$ cat src/rtl/operand_entry_ctrl_pkg.sv
`default_nettype none
// ============================================================================
//  Module      : operand_entry_ctrl_pkg
//  Description : Shared encodings for the calculator operand-entry front end:
//                controller states, display/operand codes, opcodes, button
//                bit positions and the per-digit edit helper.
//  Revision    : 1.0 - initial release
// ============================================================================
package operand_entry_ctrl_pkg;

    // Controller states
    typedef enum logic [2:0] {
        ST_IDLE      = 3'd0,
        ST_ENTER_A   = 3'd1,
        ST_ENTER_B   = 3'd2,
        ST_SELECT_OP = 3'd3,
        ST_ISSUE     = 3'd4,
        ST_WAIT_DONE = 3'd5,
        ST_SHOW      = 3'd6
    } state_t;

    // Single action chosen per cycle after priority resolution
    typedef enum logic [2:0] {
        ACT_NONE   = 3'd0,
        ACT_CENTER = 3'd1,
        ACT_UP     = 3'd2,
        ACT_DOWN   = 3'd3,
        ACT_LEFT   = 3'd4,
        ACT_RIGHT  = 3'd5
    } act_t;

    // display_mode codes
    localparam logic [1:0] MODE_BLANK   = 2'b00;
    localparam logic [1:0] MODE_OPERAND = 2'b01;
    localparam logic [1:0] MODE_RESULT  = 2'b10;

    // chosen_operand codes
    localparam logic [1:0] OPERAND_NONE = 2'b00;
    localparam logic [1:0] OPERAND_A    = 2'b01;
    localparam logic [1:0] OPERAND_B    = 2'b10;

    // Opcodes
    localparam logic [1:0] OP_ADD = 2'd0;
    localparam logic [1:0] OP_SUB = 2'd1;
    localparam logic [1:0] OP_MUL = 2'd2;
    localparam logic [1:0] OP_DIV = 2'd3;

    // Bit positions of the buttons inside the packed button vector
    localparam int BTN_RIGHT  = 0;
    localparam int BTN_LEFT   = 1;
    localparam int BTN_DOWN   = 2;
    localparam int BTN_UP     = 3;
    localparam int BTN_CENTER = 4;
    localparam int BTN_COUNT  = 5;

    // Step one hex digit up or down modulo 16; neighbouring digits untouched
    function automatic logic [15:0] nibble_step(input logic [15:0] value,
                                                input logic [1:0]  idx,
                                                input logic        inc);
        logic [15:0] r_val;
        logic [3:0]  w_nib;
        r_val = value;
        w_nib = value[4*idx +: 4];
        w_nib = inc ? (w_nib + 4'd1) : (w_nib - 4'd1);
        r_val[4*idx +: 4] = w_nib;
        return r_val;
    endfunction

endpackage
`default_nettype wire

$ cat src/rtl/btn_edge_sync.sv
`default_nettype none
// ============================================================================
//  Module      : btn_edge_sync
//  Description : Per-bit 2-flop synchronizer followed by a rising-edge
//                detector; a held input yields a single one-cycle pulse.
//  Revision    : 1.0 - initial release
// ============================================================================
module btn_edge_sync #(
    parameter int WIDTH = 5
) (
    input  logic             clk,
    input  logic             reset,
    input  logic [WIDTH-1:0] i_btn,
    output logic [WIDTH-1:0] o_pulse
);

    logic [WIDTH-1:0] r_sync1;
    logic [WIDTH-1:0] r_sync2;
    logic [WIDTH-1:0] r_prev;

    // Synchronize the raw buttons and keep the previous synchronized value
    always_ff @(posedge clk or negedge reset) begin
        if (!reset) begin
            r_sync1 <= '0;
            r_sync2 <= '0;
            r_prev  <= '0;
        end else begin
            r_sync1 <= i_btn;
            r_sync2 <= r_sync1;
            r_prev  <= r_sync2;
        end
    end

    assign o_pulse = r_sync2 & ~r_prev;

endmodule
`default_nettype wire

$ cat src/rtl/operand_entry_ctrl.sv
`default_nettype none
// ============================================================================
//  Module      : operand_entry_ctrl
//  Description : Push-button hex entry of two 16-bit operands and an opcode,
//                ALU valid/ready + done handshake with timeout, and result
//                latching for the 7-segment display stage.
//  Revision    : 1.0 - initial release
// ============================================================================
module operand_entry_ctrl
    import operand_entry_ctrl_pkg::*;
#(
    parameter int          OP_COUNT       = 4,
    parameter int          TIMEOUT_CYCLES = 1024,
    parameter logic [15:0] ERR_PATTERN    = 16'hEEEE
) (
    input  logic        clk,
    input  logic        reset,
    input  logic        btn_up,
    input  logic        btn_down,
    input  logic        btn_left,
    input  logic        btn_right,
    input  logic        btn_center,
    input  logic        alu_ready,
    input  logic        alu_done,
    input  logic [15:0] alu_result,
    output logic        alu_valid,
    output logic [1:0]  op_code,
    output logic [1:0]  display_mode,
    output logic [1:0]  chosen_operand,
    output logic [15:0] operandA,
    output logic [15:0] operandB,
    output logic [15:0] result,
    output logic [1:0]  cursor,
    output logic        error
);

    localparam logic [9:0] c_TIMEOUT_LAST = 10'(TIMEOUT_CYCLES - 1);
    localparam logic [1:0] c_OP_LAST      = 2'(OP_COUNT - 1);

    logic [BTN_COUNT-1:0] w_btn_raw;
    logic [BTN_COUNT-1:0] w_press;
    act_t                 w_act;

    state_t      r_state;
    logic        r_alu_valid;
    logic [1:0]  r_op_code;
    logic [1:0]  r_display_mode;
    logic [1:0]  r_chosen;
    logic [15:0] r_operand_a;
    logic [15:0] r_operand_b;
    logic [15:0] r_result;
    logic [1:0]  r_cursor;
    logic        r_error;
    logic [9:0]  r_timeout_cnt;

    assign w_btn_raw[BTN_RIGHT]  = btn_right;
    assign w_btn_raw[BTN_LEFT]   = btn_left;
    assign w_btn_raw[BTN_DOWN]   = btn_down;
    assign w_btn_raw[BTN_UP]     = btn_up;
    assign w_btn_raw[BTN_CENTER] = btn_center;

    btn_edge_sync #(
        .WIDTH (BTN_COUNT)
    ) u_btn_edge_sync (
        .clk     (clk),
        .reset   (reset),
        .i_btn   (w_btn_raw),
        .o_pulse (w_press)
    );

    // Resolve simultaneous presses to a single action: center > up > down > left > right
    always_comb begin
        w_act = ACT_NONE;
        if (w_press[BTN_CENTER])     w_act = ACT_CENTER;
        else if (w_press[BTN_UP])    w_act = ACT_UP;
        else if (w_press[BTN_DOWN])  w_act = ACT_DOWN;
        else if (w_press[BTN_LEFT])  w_act = ACT_LEFT;
        else if (w_press[BTN_RIGHT]) w_act = ACT_RIGHT;
    end

    // Entry/handshake state machine; every output is a register updated here
    always_ff @(posedge clk or negedge reset) begin
        if (!reset) begin
            r_state        <= ST_IDLE;
            r_alu_valid    <= 1'b0;
            r_op_code      <= OP_ADD;
            r_display_mode <= MODE_BLANK;
            r_chosen       <= OPERAND_NONE;
            r_operand_a    <= '0;
            r_operand_b    <= '0;
            r_result       <= '0;
            r_cursor       <= '0;
            r_error        <= 1'b0;
            r_timeout_cnt  <= '0;
        end else begin
            case (r_state)
                ST_IDLE: begin
                    if (w_act == ACT_CENTER) begin
                        r_state        <= ST_ENTER_A;
                        r_display_mode <= MODE_OPERAND;
                        r_chosen       <= OPERAND_A;
                        r_cursor       <= '0;
                    end
                end

                ST_ENTER_A, ST_ENTER_B: begin
                    case (w_act)
                        ACT_CENTER: begin
                            if (r_state == ST_ENTER_A) begin
                                r_state  <= ST_ENTER_B;
                                r_chosen <= OPERAND_B;
                                r_cursor <= '0;
                            end else begin
                                r_state        <= ST_SELECT_OP;
                                r_display_mode <= MODE_BLANK;
                                r_chosen       <= OPERAND_NONE;
                            end
                        end
                        ACT_UP, ACT_DOWN: begin
                            if (r_state == ST_ENTER_A)
                                r_operand_a <= nibble_step(r_operand_a, r_cursor, w_act == ACT_UP);
                            else
                                r_operand_b <= nibble_step(r_operand_b, r_cursor, w_act == ACT_UP);
                        end
                        ACT_LEFT:  r_cursor <= r_cursor + 2'd1;
                        ACT_RIGHT: r_cursor <= r_cursor - 2'd1;
                        default: ;
                    endcase
                end

                ST_SELECT_OP: begin
                    case (w_act)
                        ACT_CENTER: begin
                            r_state     <= ST_ISSUE;
                            r_alu_valid <= 1'b1;
                        end
                        ACT_UP:   r_op_code <= (r_op_code == c_OP_LAST) ? 2'd0 : r_op_code + 2'd1;
                        ACT_DOWN: r_op_code <= (r_op_code == 2'd0) ? c_OP_LAST : r_op_code - 2'd1;
                        default: ;
                    endcase
                end

                ST_ISSUE: begin
                    // Request held until the ALU accepts it; done here is ignored
                    if (alu_ready) begin
                        r_state       <= ST_WAIT_DONE;
                        r_alu_valid   <= 1'b0;
                        r_timeout_cnt <= '0;
                    end
                end

                ST_WAIT_DONE: begin
                    // Done takes precedence over a coincident timeout
                    if (alu_done) begin
                        r_state        <= ST_SHOW;
                        r_result       <= alu_result;
                        r_error        <= 1'b0;
                        r_display_mode <= MODE_RESULT;
                    end else if (r_timeout_cnt == c_TIMEOUT_LAST) begin
                        r_state        <= ST_SHOW;
                        r_result       <= ERR_PATTERN;
                        r_error        <= 1'b1;
                        r_display_mode <= MODE_RESULT;
                    end else if (r_timeout_cnt != '1) begin
                        r_timeout_cnt <= r_timeout_cnt + 10'd1;
                    end
                end

                ST_SHOW: begin
                    if (w_act == ACT_CENTER) begin
                        r_state        <= ST_ENTER_A;
                        r_display_mode <= MODE_OPERAND;
                        r_chosen       <= OPERAND_A;
                        r_cursor       <= '0;
                    end
                end

                default: r_state <= ST_IDLE;
            endcase
        end
    end

    assign alu_valid      = r_alu_valid;
    assign op_code        = r_op_code;
    assign display_mode   = r_display_mode;
    assign chosen_operand = r_chosen;
    assign operandA       = r_operand_a;
    assign operandB       = r_operand_b;
    assign result         = r_result;
    assign cursor         = r_cursor;
    assign error          = r_error;

endmodule
`default_nettype wire

$ cat config.mk
export PLATFORM = asap7
export DESIGN_NAME = operand_entry_ctrl
export DESIGN_NICKNAME = d
export VERILOG_FILES = /design/src/rtl/operand_entry_ctrl_pkg.sv /design/src/rtl/btn_edge_sync.sv /design/src/rtl/operand_entry_ctrl.sv
export SDC_FILE = /design/constraint.sdc
export NUM_CORES = 1
export LEC_CHECK = 0
export ABC_AREA = 1
export BUFFER_PORTS_ARGS = -buffer_cell BUFx2_ASAP7_75t_R
export CAP_MARGIN = 20
export CORE_MARGIN = 1
export CORE_UTILIZATION = 52
export CORNER = BC
export DETAILED_ROUTE_END_ITERATION = 10
export PLACE_DENSITY_LB_ADDON = 0.3
export SETUP_SLACK_MARGIN = 40.0
export SYNTH_ARGS = -nofsm -noshare
export SYNTH_HDL_FRONTEND = slang
export SYNTH_HIERARCHICAL = 1
export SYNTH_MINIMUM_KEEP_SIZE = 0
export SYNTH_SLANG_ARGS = --single-unit
$ cat constraint.sdc
# times in ps, capacitances in fF
create_clock -name clk -period 305 [get_ports clk]
set_input_delay 30.5 -clock clk [delete_from_list [all_inputs] [get_ports clk]]
set_output_delay 30.5 -clock clk [all_outputs]
set_load 1 [all_outputs]
==> results.md, run 1 <==
- Internal: 1.23 mW
- R2r worst-path depth: 10
- # IOs: 83
- M3 WL: 618 um
- CP Launch Type: flip-flop
- Vias in the first global route: 4505
- Max-cap viol count: 0
- Final std cells w/o fill: 763
- Antenna cell count: 0
- Share of layout cells above drive strength 1: 34.9%
- Initial DRC Count: 92
- Critical path origin: cursor[1]$_DFFE_PN0P_
- First-pass DRT Iterations: 3
- Area share of fa/ha/maj cells after synthesis: 1.23%
- Cells on Worst Hold Path: 3
- Remaining antenna violation count: 0
- CP max FO: 6
- Pleak: 39.7 nW
- Worst Hold Launch: btn_down
- Placer Congestion: 0.552
- Post-Syn Instances: 458
- Commonest cells in the netlist: 90 x INVx1, 86 x DFFASRHQNx1, 39 x AO21x1, 34 x NOR2x1, 31 x OAI21x1
- Share of the clock period used by the worst path: 87.9%
- Setup WS pre-CTS: 7.98 ps
- Status: completed
- Synth area leaders: DFFASRHQNx1 49%, INVx1 5.9%, OAI21x1 5.4%, AO21x1 5.1%, NOR2x1 4.5%
- CP Cell Sequence: BUFx6f -> NOR2x2 -> BUFx6f -> AO22x1 -> AO221x1 -> FAx1 -> FAx1 -> BUFx3 -> AND3x1 -> AO21x1
- Sw Share: 39.8%
- Max Slew Vio Count: 0
- Clk slew on worst S/H paths: 18 ps
- Fin worst setup slack: 36.9 ps
- Comb pwr share: 54.8%
- Placed insts: 704
- Async S/R FF share, synth: 100%
- Synth warn: 33
- Largest net degree at the start of global routing: 39
- Slew @ Worst Pin: 80.8 ps
- Setup TNS Final: 0 ps
- Skew-Pair Late Insertion Delay: 48 ps
- WL/cell: 1.60 um
- Drt drc: 0
- Starting Density: 53.4%
- Reg power frac: 31.9%
- Congestion Overflow GR: 0
- Vias per cell: 6.03
- Worst reg2reg endpoint: operandB[10]$_DFFE_PN0P_
- Critical path buffers and inverters: 3
- Hold endpoint: u_btn_edge_sync/r_sync1[2]$_DFF_PN0_
- Fmax: 3730 MHz
- WL M4: 128 um
- Clk_skew: 2.94 ps
- Slew headroom: 74.7%
- Largest area contributor in the synthesized netlist: DFFASRHQNx1
- Core area: 124 um2
- Crit path arrival time: 303 ps
- WL final: 1.22 mm
- Largest family of logic cells by synthesized area: compound AO/OA/AOI/OAI gates
- Die X: 13.3 um
- XOR/XNOR share of the synthesized area: 3.62%
- Avg Inst Size Synth: 0.145 um2
- Filler Cells Inserted: 688
- FF+latch count, synth: 86
- Worst IR Drop VDD: 14100 uV
- RSZ-0062 raised after global routing: true
- Reg2Reg Launch Point: cursor[1]$_DFFE_PN0P_
- CTS Buffer Depth: 2
- Part of the power in the clock network: 13.2%
- Hold Crit Class: in -> reg
- Synth top area share: 49.1%
- Simple-gate share of the synthesized area: 16.8%
- First-pass GRT wire length: 2.06 mm
- Final min period: 268 ps
- Count leader, synth: INVx1
- Port buffer count: 82
- CP max stage cell: DFFASRHQNx1
- Cell area after synthesis: 66.4 um2
- Clk root buf: BUFx4
- Nets: 705
- Crit-path leading delay family: adder cells
- Setup Crit Path Kind: reg -> reg
- Worst R2R Setup Slack: 37 ps
- Unique cell type count in the Yosys netlist: 32
- P per Cell Area: 24300 nW/um2
- Die H: 13.3 um
- GRT Overall Usage: 8.91%
- CTS tree: done
- Core Util, Final: 67.4%
- M2 WL: 416 um
- Sink Count: 86
- Syn-to-layout area delta: 26.3%
- DIE AREA: 177 um2
- Final Hold Viols: 0
- Crit. End Element: flip-flop
- Slowest Stage Delay on Critical Path: 50 ps
- Post-synthesis compound-gate area fraction: 19.8%
- Hold_ws: 4.53 ps
- Ys flop type: DFFASRHQNx1
- Final setup violation count: 0
- Net switching power: 0.812 mW
- Num rows: 41
- WP data required: 340 ps
- DP HPWL: 944 um
- CTS Buf Count: 9
- Via count: 4604
- Register area share after synthesis: 49.1%
- H-tree depth: 3
logic make-up after synthesis:
| family | count (synthesis) |
|---|---|
| AOI/OAI and AO/OA | 116 |
| other | 2 |
| and+or+nand+nor | 113 |
| xor gates and xnor gates | 15 |
| DFF | 86 |
| buffers and inverters | 122 |
| adders and majority gates | 4 |
how the worst max path moves through the flow:
stage / endpoint / cells past startpoint
2_1_floorplan: operandA[2]$_DFFE_PN0P_ / 12
3_3_place_gp: operandA[2]$_DFFE_PN0P_ / 11
3_5_place_dp: operandA[2]$_DFFE_PN0P_ / 11
4_1_cts: operandB[10]$_DFFE_PN0P_ / 10
5_1_grt: operandB[14]$_DFFE_PN0P_ / 10
6_report: operandB[10]$_DFFE_PN0P_ / 10
layer usage:
layer | share of wire (%) | GRT usage, %
M6 | 0 | 0
M7 | 0 | 0
M5 | 4.6 | 3.85
M2 | 34 | 19.4
M4 | 10 | 2.37
M3 | 51 | 18.3
final cells by class:
cell class                      instances  area, um2  area share, %
Sequential cell                        86       32.6           38.9
Multi-Input combinational cell        248       27.8           33.1
Timing Repair Buffer                  134       10.4           12.3
Inverter                              111       5.23           6.24
Tie cell                               86       3.76           4.49
Tap cell                               82       2.39           2.85
Clock buffer                           14       1.60           1.91
Clock inverter                          2      0.160          0.191
flip-flops by register name, indices dropped and copies added, names as in the netlist, 2 cells and up:
signal / flops
display_mode: 2
operandB: 16
op_code: 2
u_btn_edge_sync/r_sync1: 5
r_timeout_cnt: 10
u_btn_edge_sync/r_prev: 5
cursor: 2
operandA: 16
result: 16
r_state: 3
u_btn_edge_sync/r_sync2: 5
chosen_operand: 2
worst reg2reg max path: stages, from the launching register on:
cell and delay [ps]:
DFFASRHQNx1 50, BUFx6f 18, NOR2x2 14, BUFx6f 17
AO22x1 18, AO221x1 27, FAx1 28, FAx1 34
BUFx3 20, AND3x1 18, AO21x1 12
cells in the final DEF, fill, tap and decap left out, drive strengths merged:
cell type / synthesis / final
BUF: 11 / 148
INV: 111 / 113
DFFASRHQN: 86 / 86
TIEHI: 2 / 86
NOR2: 47 / 47
AO21: 39 / 39
NAND2: 32 / 32
OAI21: 31 / 31
AND2: 16 / 16
XOR2: 14 / 14
AO22: 12 / 12
OA22: 12 / 12
AOI21: 11 / 11
AND3: 10 / 10
OA21: 4 / 4
NAND3: 4 / 4
FA: 4 / 4
AO221: 3 / 3
AOI22: 3 / 3
OR4: 2 / 2
AOI221: 1 / 1
OR3: 1 / 1
XNOR2: 1 / 1
OR5: 1 / 1
power by group through the flow:
stage                     logic (mW)  registers (mW)  clock network (mW)
after CTS                       1.11           0.651               0.274
final                           1.12           0.650               0.270
after global placement          1.02           0.661                   0
after floorplan                0.815           0.644                   0
after detailed placement        1.03           0.665                   0
after global routing            1.17           0.658               0.289
per-stage QoR:
step                total power, mW  area (um2)
CTS                            2.03        83.3
floorplan                      1.46        70.3
global route                   2.12        83.9
global placement               1.68        78.4
detailed placement             1.69        78.4
finish                         2.04        83.9
repair_timing:
item                                    4_1_cts  5_1_grt
pin swaps                                     5       10
endpoints found under the setup margin       20       12
hold endpoints to repair                     38        3
hold buffers                                 29        3
setup buffers                                 8        3
resized for setup                             6        2
(Power assumes the default switching activity.)
==> inputs of run 2 (changes only) <==
--- a/config.mk
+++ b/config.mk
@@ -6,7 +6,7 @@
 export NUM_CORES = 1
 export LEC_CHECK = 0
 export ABC_AREA = 1
-export BUFFER_PORTS_ARGS = -buffer_cell BUFx2_ASAP7_75t_R
+export BUFFER_PORTS_ARGS = -buffer_cell BUFx4_ASAP7_75t_R
 export CAP_MARGIN = 20
 export CORE_MARGIN = 1
 export CORE_UTILIZATION = 52
==> run 2 against run 1 <==
  * Flip-flop and latch count unchanged
  * Critical endpoint unchanged
  * Sequential power about the same
  * Register-to-register slack got worse by 6 ps
  * Hold slack improved by 0.94 ps
  * Combinational power increased by 8%
==> results.md, run 2 (synthesized netlist as in run 1, its figures left out) <==
- Status: completed
- Slew @ Worst Pin: 177 ps (+96.5 ps)
- CTS Buffer Depth: 2 (unchanged)
- Starting Density: 53.4% (unchanged)
- Final min period: 274 ps (+6.23 ps)
- CTS Buf Count: 9 (unchanged)
- CP max stage cell: DFFASRHQNx1
- Final Hold Viols: 0 (unchanged)
- Hold Crit Class: in -> async
- Slew headroom: 44.6% (-30 points)
- Critical path origin: cursor[0]$_DFFE_PN0P_
- Setup TNS Final: 0 ps (unchanged)
- Placer Congestion: 0.543 (-1.7%)
- Worst setup endpoint: operandB[10]$_DFFE_PN0P_
- Reg area: 32.6 um2 (unchanged)
- Drt drc: 0 (unchanged)
- Setup Crit Path Kind: reg -> reg
- Remaining antenna violation count: 0 (unchanged)
- Syn-to-layout area delta: 28.5%
- Vias per cell: 6.11 (+1.2%)
- DP HPWL: 902 um (-4.5%)
- Pleak: 41.7 nW (+4.9%)
- P per Cell Area: 24700 nW/um2 (+1.6%)
- Largest net degree at the start of global routing: 87 (+120%)
- Worst reg2reg endpoint: operandB[10]$_DFFE_PN0P_
- H-tree depth: 3 (unchanged)
- RSZ-0062 raised after global routing: true
- CTS tree: done
- Hold_ws: 5.47 ps (+0.938 ps)
- Nets: 699 (-0.85%)
- Placed Area: 80.5 um2 (+2.6%)
- Initial DRC Count: 62 (-33%)
- Most frequent cells in the layout: 91 x BUFx4, 88 x INVx1, 86 x DFFASRHQNx1, 86 x TIEHIx1, 39 x AO21x1
- Congestion Overflow GR: 0 (unchanged)
- WL/cell: 1.58 um (-1.1%)
- Die H: 13.3 um (unchanged)
- Core area: 124 um2 (unchanged)
- Final instance area: 85.3 um2 (+1.8%)
- Max-cap viol count: 0 (unchanged)
- Vias in the first global route: 4457 (-1.1%)
- CP Cell Sequence: BUFx3 -> NOR2x2 -> BUFx6f -> AO22x2 -> AO221x1 -> FAx1 -> FAx1 -> BUFx3 -> AND3x1 -> AO21x1
- Commonest non-fill, non-tap cell in the layout: BUFx4
- Share of the clock period used by the worst path: 90.0% (+2.0 points)
- R2r worst-path depth: 10 (unchanged)
- Via count: 4604 (unchanged)
- Fmax: 3640 MHz (-2.3%)
- Sink Count: 86 (unchanged)
- Slowest Stage Delay on Critical Path: 50 ps (about the same)
- Final std cells w/o fill: 754 (-1.2%)
- Fin worst setup slack: 30.6 ps (-6.23 ps)
- DIE AREA: 177 um2 (unchanged)
- Multi-input logic area: 27.8 um2 (about the same)
- First-pass DRT Iterations: 4 (+1)
- WP data required: 340 ps (about the same)
- Port buffer count: 82 (unchanged)
- Final setup violation count: 0 (unchanged)
- Setup WS pre-CTS: 8.89 ps (+0.910 ps)
- Die X: 13.3 um (unchanged)
- Worst IR Drop VDD: 15300 uV (+7.9%)
- GRT Overall Usage: 8.75% (-0.15 points)
- Num rows: 41 (unchanged)
- # IOs: 83 (unchanged)
- First-pass GRT wire length: 2.03 mm (-1.6%)
- Max Slew Vio Count: 0 (unchanged)
- Worst R2R Setup Slack: 31 ps (-6 ps)
- Reg2Reg Launch Point: cursor[0]$_DFFE_PN0P_
- CP max FO: 7 (+1)
- Share of layout cells above drive strength 1: 34.2% (-0.72 points)
- Crit. End Element: flip-flop
- Clk root buf: BUFx4
- Filler Cells Inserted: 644 (-6.4%)
- Skew-Pair Late Insertion Delay: 48 ps (about the same)
- Clk_skew: 3.00 ps (+0.0549 ps)
- Overall power: 2.11 mW (+3.4%)
- Placed insts: 701 (-0.43%)
- CP Launch Type: flip-flop
- Core Util, Final: 68.6% (+1.2 points)
- Crit path arrival time: 309 ps (+7 ps)
- WL final: 1.19 mm (-2.3%)
- Clk slew on worst S/H paths: 18 ps (about the same)
- Antenna cell count: 0 (unchanged)
## run 2: worst max-delay path: cells and delay by family (launching register included)
kind	cells	cell delay (ps)
DFF	1	50
buffers and inverters	3	57
AOI/OAI and AO/OA	3	54
adders and majority gates	2	67
and+or+nand+nor	2	32
## run 2: cell type report
class                      instances  area share [%]
clock buffer                      12            1.64
tie                               86            4.41
sequential                        86            38.2
multi-input combinational        248            32.5
tap                               82            2.80
inverter                         111            6.13
clock inverter                     1          0.0854
timing repair buffer             128            14.2
## run 2: report_power, final
group / leakage [nW] / switching (mW) / total [mW] / internal, mW
clock network: 1.16 / 0.133 / 0.247 / 0.113
logic: 30.9 / 0.592 / 1.21 / 0.617
registers: 9.59 / 0.0796 / 0.650 / 0.570
total: 41.7 / 0.805 / 2.11 / 1.30
## run 2: how the worst min path moves through the flow
stage,from,endpoint,cells past startpoint
finish,reset,operandA[5]$_DFFE_PN0P_,1
global route,reset,operandA[13]$_DFFE_PN0P_,1
CTS,alu_result[0],result[0]$_DFFE_PN0P_,2
detailed placement,u_btn_edge_sync/r_sync1[1]$_DFF_PN0_,u_btn_edge_sync/r_sync2[1]$_DFF_PN0_,1
global placement,u_btn_edge_sync/r_sync1[0]$_DFF_PN0_,u_btn_edge_sync/r_sync2[0]$_DFF_PN0_,1
floorplan,reset,alu_valid$_DFFE_PN0P_,0
## run 2: repair_timing
item | in CTS | in global routing
cloned | 0 | 0
hold buffers | 23 | 3
resized for setup | 6 | 1
hold endpoints to repair | 18 | 3
pin swaps | 9 | 4
endpoints found under the setup margin | 20 | 16
setup buffers | 10 | 4
## run 2: per-layer routing
metal	wire length [um]	vias to the layer above	share of wire, %	GRT usage, %
M6	0	0	0	0
M2	421	2522	35	19.1
M3	623	258	52	18.2
M7	0	-	0	0
M4	97	71	8.1	2.33
M5	50	0	4.2	3.48
M1	-	1753	-	-
==> inputs of run 3 (changes only) <==
--- a/config.mk
+++ b/config.mk
@@ -5,7 +5,6 @@
 export SDC_FILE = /design/constraint.sdc
 export NUM_CORES = 1
 export LEC_CHECK = 0
-export ABC_AREA = 1
 export BUFFER_PORTS_ARGS = -buffer_cell BUFx4_ASAP7_75t_R
 export CAP_MARGIN = 20
 export CORE_MARGIN = 1
==> constraint.sdc (replaced) <==
# times in ps, capacitances in fF
create_clock -name clk -period 305 [get_ports clk]
set_input_delay 0 -clock clk [delete_from_list [all_inputs] [get_ports clk]]
set_output_delay 0 -clock clk [all_outputs]
set_load 1 [all_outputs]
==> run 3 against run 2 <==
  * Synthesized area is 3.9% higher
  * Sequential share of layout area decreased by 2.6 points
  * Hold slack got worse by 2.5 ps
  * Count of clock-buffer cells in the layout up 1
  * Global-route usage up 1.8 points
  * Critical path depth unchanged
  * Worst setup slack better by 4.0 ps
  * Sequential power increased by 11%
  * Clock skew is 0.57 ps higher
  * Flip-flop and latch count is the same
==> results.md, run 3 <==
- Final min period: 270 ps (-4.01 ps)
- P per Cell Area: 24500 nW/um2 (-0.63%)
- Pleak: 46.1 nW (+11%)
- WL/cell: 1.86 um (+18%)
- Final Hold Viols: 0 (unchanged)
- First-pass GRT wire length: 2.48 mm (+22%)
- Status: completed
- Worst R2R Setup Slack: 35 ps (+4 ps)
- Slew @ Worst Pin: 139 ps (-38.0 ps)
- Drt drc: 0 (unchanged)
- Antenna cell count: 0 (unchanged)
- Syn-to-layout area delta: 32.6%
- Commonest cells in the netlist: 96 x INVx1, 86 x DFFASRHQNx1, 30 x AO21x1, 26 x NAND2x1
- WL M4: 160 um (+65%)
- Starting Density: 53.1% (-0.27 points)
- GRT Overall Usage: 10.6% (+1.8 points)
- Share of layout cells above drive strength 1: 40.4% (+6.2 points)
- Nets: 757 (+8.3%)
- FF+latch count, synth: 86 (unchanged)
- Async S/R FF share, synth: 100% (unchanged)
- Hold Crit Class: in -> reg
- Avg Inst Size Synth: 0.147 um2 (+1.4%)
- Share of the clock period used by the worst path: 88.6% (-1.3 points)
- CP max FO: 8 (+1)
- Die H: 13.5 um (+1.6%)
- Cell area after synthesis: 69.0 um2 (+3.9%)
- Die X: 13.5 um (+1.6%)
- Vias in the first global route: 5178 (+16%)
- WP data required: 340 ps (about the same)
- Via count: 5373 (+17%)
- M2 WL: 524 um (+24%)
- CTS tree: done
- DIE AREA: 183 um2 (+3.3%)
- Setup TNS Final: 0 ps (unchanged)
- Filler Cells Inserted: 577 (-10%)
- Setup Crit Path Kind: reg -> reg
- Final setup violation count: 0 (unchanged)
- Max Slew Vio Count: 0 (unchanged)
- Remaining antenna violation count: 0 (unchanged)
- Register area share after synthesis: 47.3% (-1.8 points)
- Crit path arrival time: 306 ps (-4 ps)
- Clk slew on worst S/H paths: 21 ps (+2 ps)
- RSZ-0062 raised after global routing: true
- Congestion Overflow GR: 0 (unchanged)
- CTS Buf Count: 9 (unchanged)
- Count leader, synth: INVx1
- Ys flop type: DFFASRHQNx1
- WL final: 1.52 mm (+27%)
- Slew headroom: 56.5% (+12 points)
- CTS Buffer Depth: 2 (unchanged)
- M3 WL: 785 um (+26%)
- Worst IR Drop VDD: 6860 uV (-55%)
- Sink Count: 86 (unchanged)
- Commonest non-fill, non-tap cell in the layout: BUFx2
- Synth area leaders: DFFASRHQNx1 47%, INVx1 6.1%, AO21x1 3.8%, NAND2x1 3.3%, OA31x2 3.2%
- Synth top area share: 47.3% (-1.8 points)
- # IOs: 83 (unchanged)
- Unique cell type count in the Yosys netlist: 41 (+28%)
- Core area: 130 um2 (+4.4%)
- First-pass DRT Iterations: 4 (unchanged)
- CP Launch Type: flip-flop
- Hold_ws: 2.93 ps (-2.55 ps)
- Initial DRC Count: 140 (+130%)
- Fmax: 3700 MHz (+1.5%)
- Largest net degree at the start of global routing: 46 (-47%)
- Skew-Pair Late Insertion Delay: 49 ps (about the same)
- Clk root buf: BUFx4
- Num rows: 42 (+2.4%)
- Post-Syn Instances: 469 (+2.4%)
- Overall power: 2.24 mW (+6.5%)
- Port buffer count: 82 (unchanged)
- Vias per cell: 6.58 (+7.7%)
- Crit. End Element: flip-flop
- Largest area contributor in the synthesized netlist: DFFASRHQNx1
- Placer Congestion: 0.554 (+2.0%)
- H-tree depth: 3 (unchanged)
- Synth warn: 33 (unchanged)
- Most frequent cells in the layout: 95 x BUFx2, 94 x INVx1, 93 x BUFx4
- Clk_skew: 3.57 ps (+0.574 ps)
- Max-cap viol count: 0 (unchanged)
- DP HPWL: 936 um (+3.8%)
## run 3: area by class of cell
cell class | count | area [um2] | share of cell area [%]
tie cells | 86 | 3.76 | 4.11
clock inverters | 3 | 0.277 | 0.303
repair buffers | 190 | 16.7 | 18.2
flip-flops and latches | 86 | 32.6 | 35.6
clock buffers | 13 | 1.69 | 1.85
inverters | 101 | 4.67 | 5.10
well taps | 84 | 2.45 | 2.68
multi-input cells | 254 | 29.4 | 32.1
## run 3: path summary, 6_finish.rpt
check,startpoint,cells past startpoint,to
worst max-delay path,cursor[0]$_DFFE_PN0P_,10,operandB[3]$_DFFE_PN0P_
worst min-delay path,btn_up,5,u_btn_edge_sync/r_sync1[3]$_DFF_PN0_
worst max register to register,cursor[0]$_DFFE_PN0P_,10,operandB[3]$_DFFE_PN0P_
worst min register to register,u_btn_edge_sync/r_sync1[3]$_DFF_PN0_,1,u_btn_edge_sync/r_sync2[3]$_DFF_PN0_
max in group asynchronous,reset,6,operandA[1]$_DFFE_PN0P_
min in group asynchronous,reset,5,u_btn_edge_sync/r_sync2[3]$_DFF_PN0_
## run 3: critical path, cell delays in order, from the launching register on
cell,delay (ps)
DFFASRHQNx1,51
BUFx10,23
BUFx6f,13
NOR2x1,6
AO21x1,17
AO21x1,18
FAx1,24
FAx1,24
OR3x1,29
AOI22x1,23
OA31x2,25
## run 3: stage by stage
stage	utilization (%)	worst slack [ps]	area, um2	cells
5_1_grt	70.5	25.3	91.5	817
6_report	70.5	34.6	91.5	817
4_1_cts	70.2	35.7	91.1	813
2_1_floorplan	-	32.0	72.9	553
3_5_place_dp	63.2	34.2	82.0	701
3_3_place_gp	63.2	39.0	82.0	701
## run 3: cell families after synthesis
family / share of synthesized area, %
AO/OA/AOI/OAI: 22.0
XOR/XNOR: 1.63
adder cells (fa/ha/maj): 1.18
buffers and inverters: 10.0
flip-flops: 47.3
other: 0.127
AND/OR/NAND/NOR: 17.8
## run 3: power breakdown
group | switching, mW | total [mW] | internal [mW] | leakage [nW]
logic | 0.571 | 1.22 | 0.649 | 34.5
registers | 0.132 | 0.722 | 0.590 | 9.90
clock network | 0.155 | 0.303 | 0.148 | 1.63
total | 0.857 | 2.24 | 1.39 | 46.1
## run 3: per-layer routing
metal / global-route usage (%) / vias to the layer above / share of wire, %
M1: - / 1998 / -
M2: 23.1 / 2961 / 34
M3: 22.2 / 358 / 52
M4: 3.02 / 56 / 11
M5: 3.46 / 0 / 3.2
M6: 0 / 0 / 0
M7: 0 / - / 0
## run 3: repair_timing
| action | CTS | global route |
|---|---|---|
| gates resized for setup | 3 | 2 |
| pin swaps | 6 | 4 |
| gates cloned | 1 | 1 |
| hold buffers | 93 | 1 |
| endpoints found under the hold margin | 113 | 8 |
| setup buffers | 2 | 2 |
| endpoints found under the setup margin | 14 | 16 |
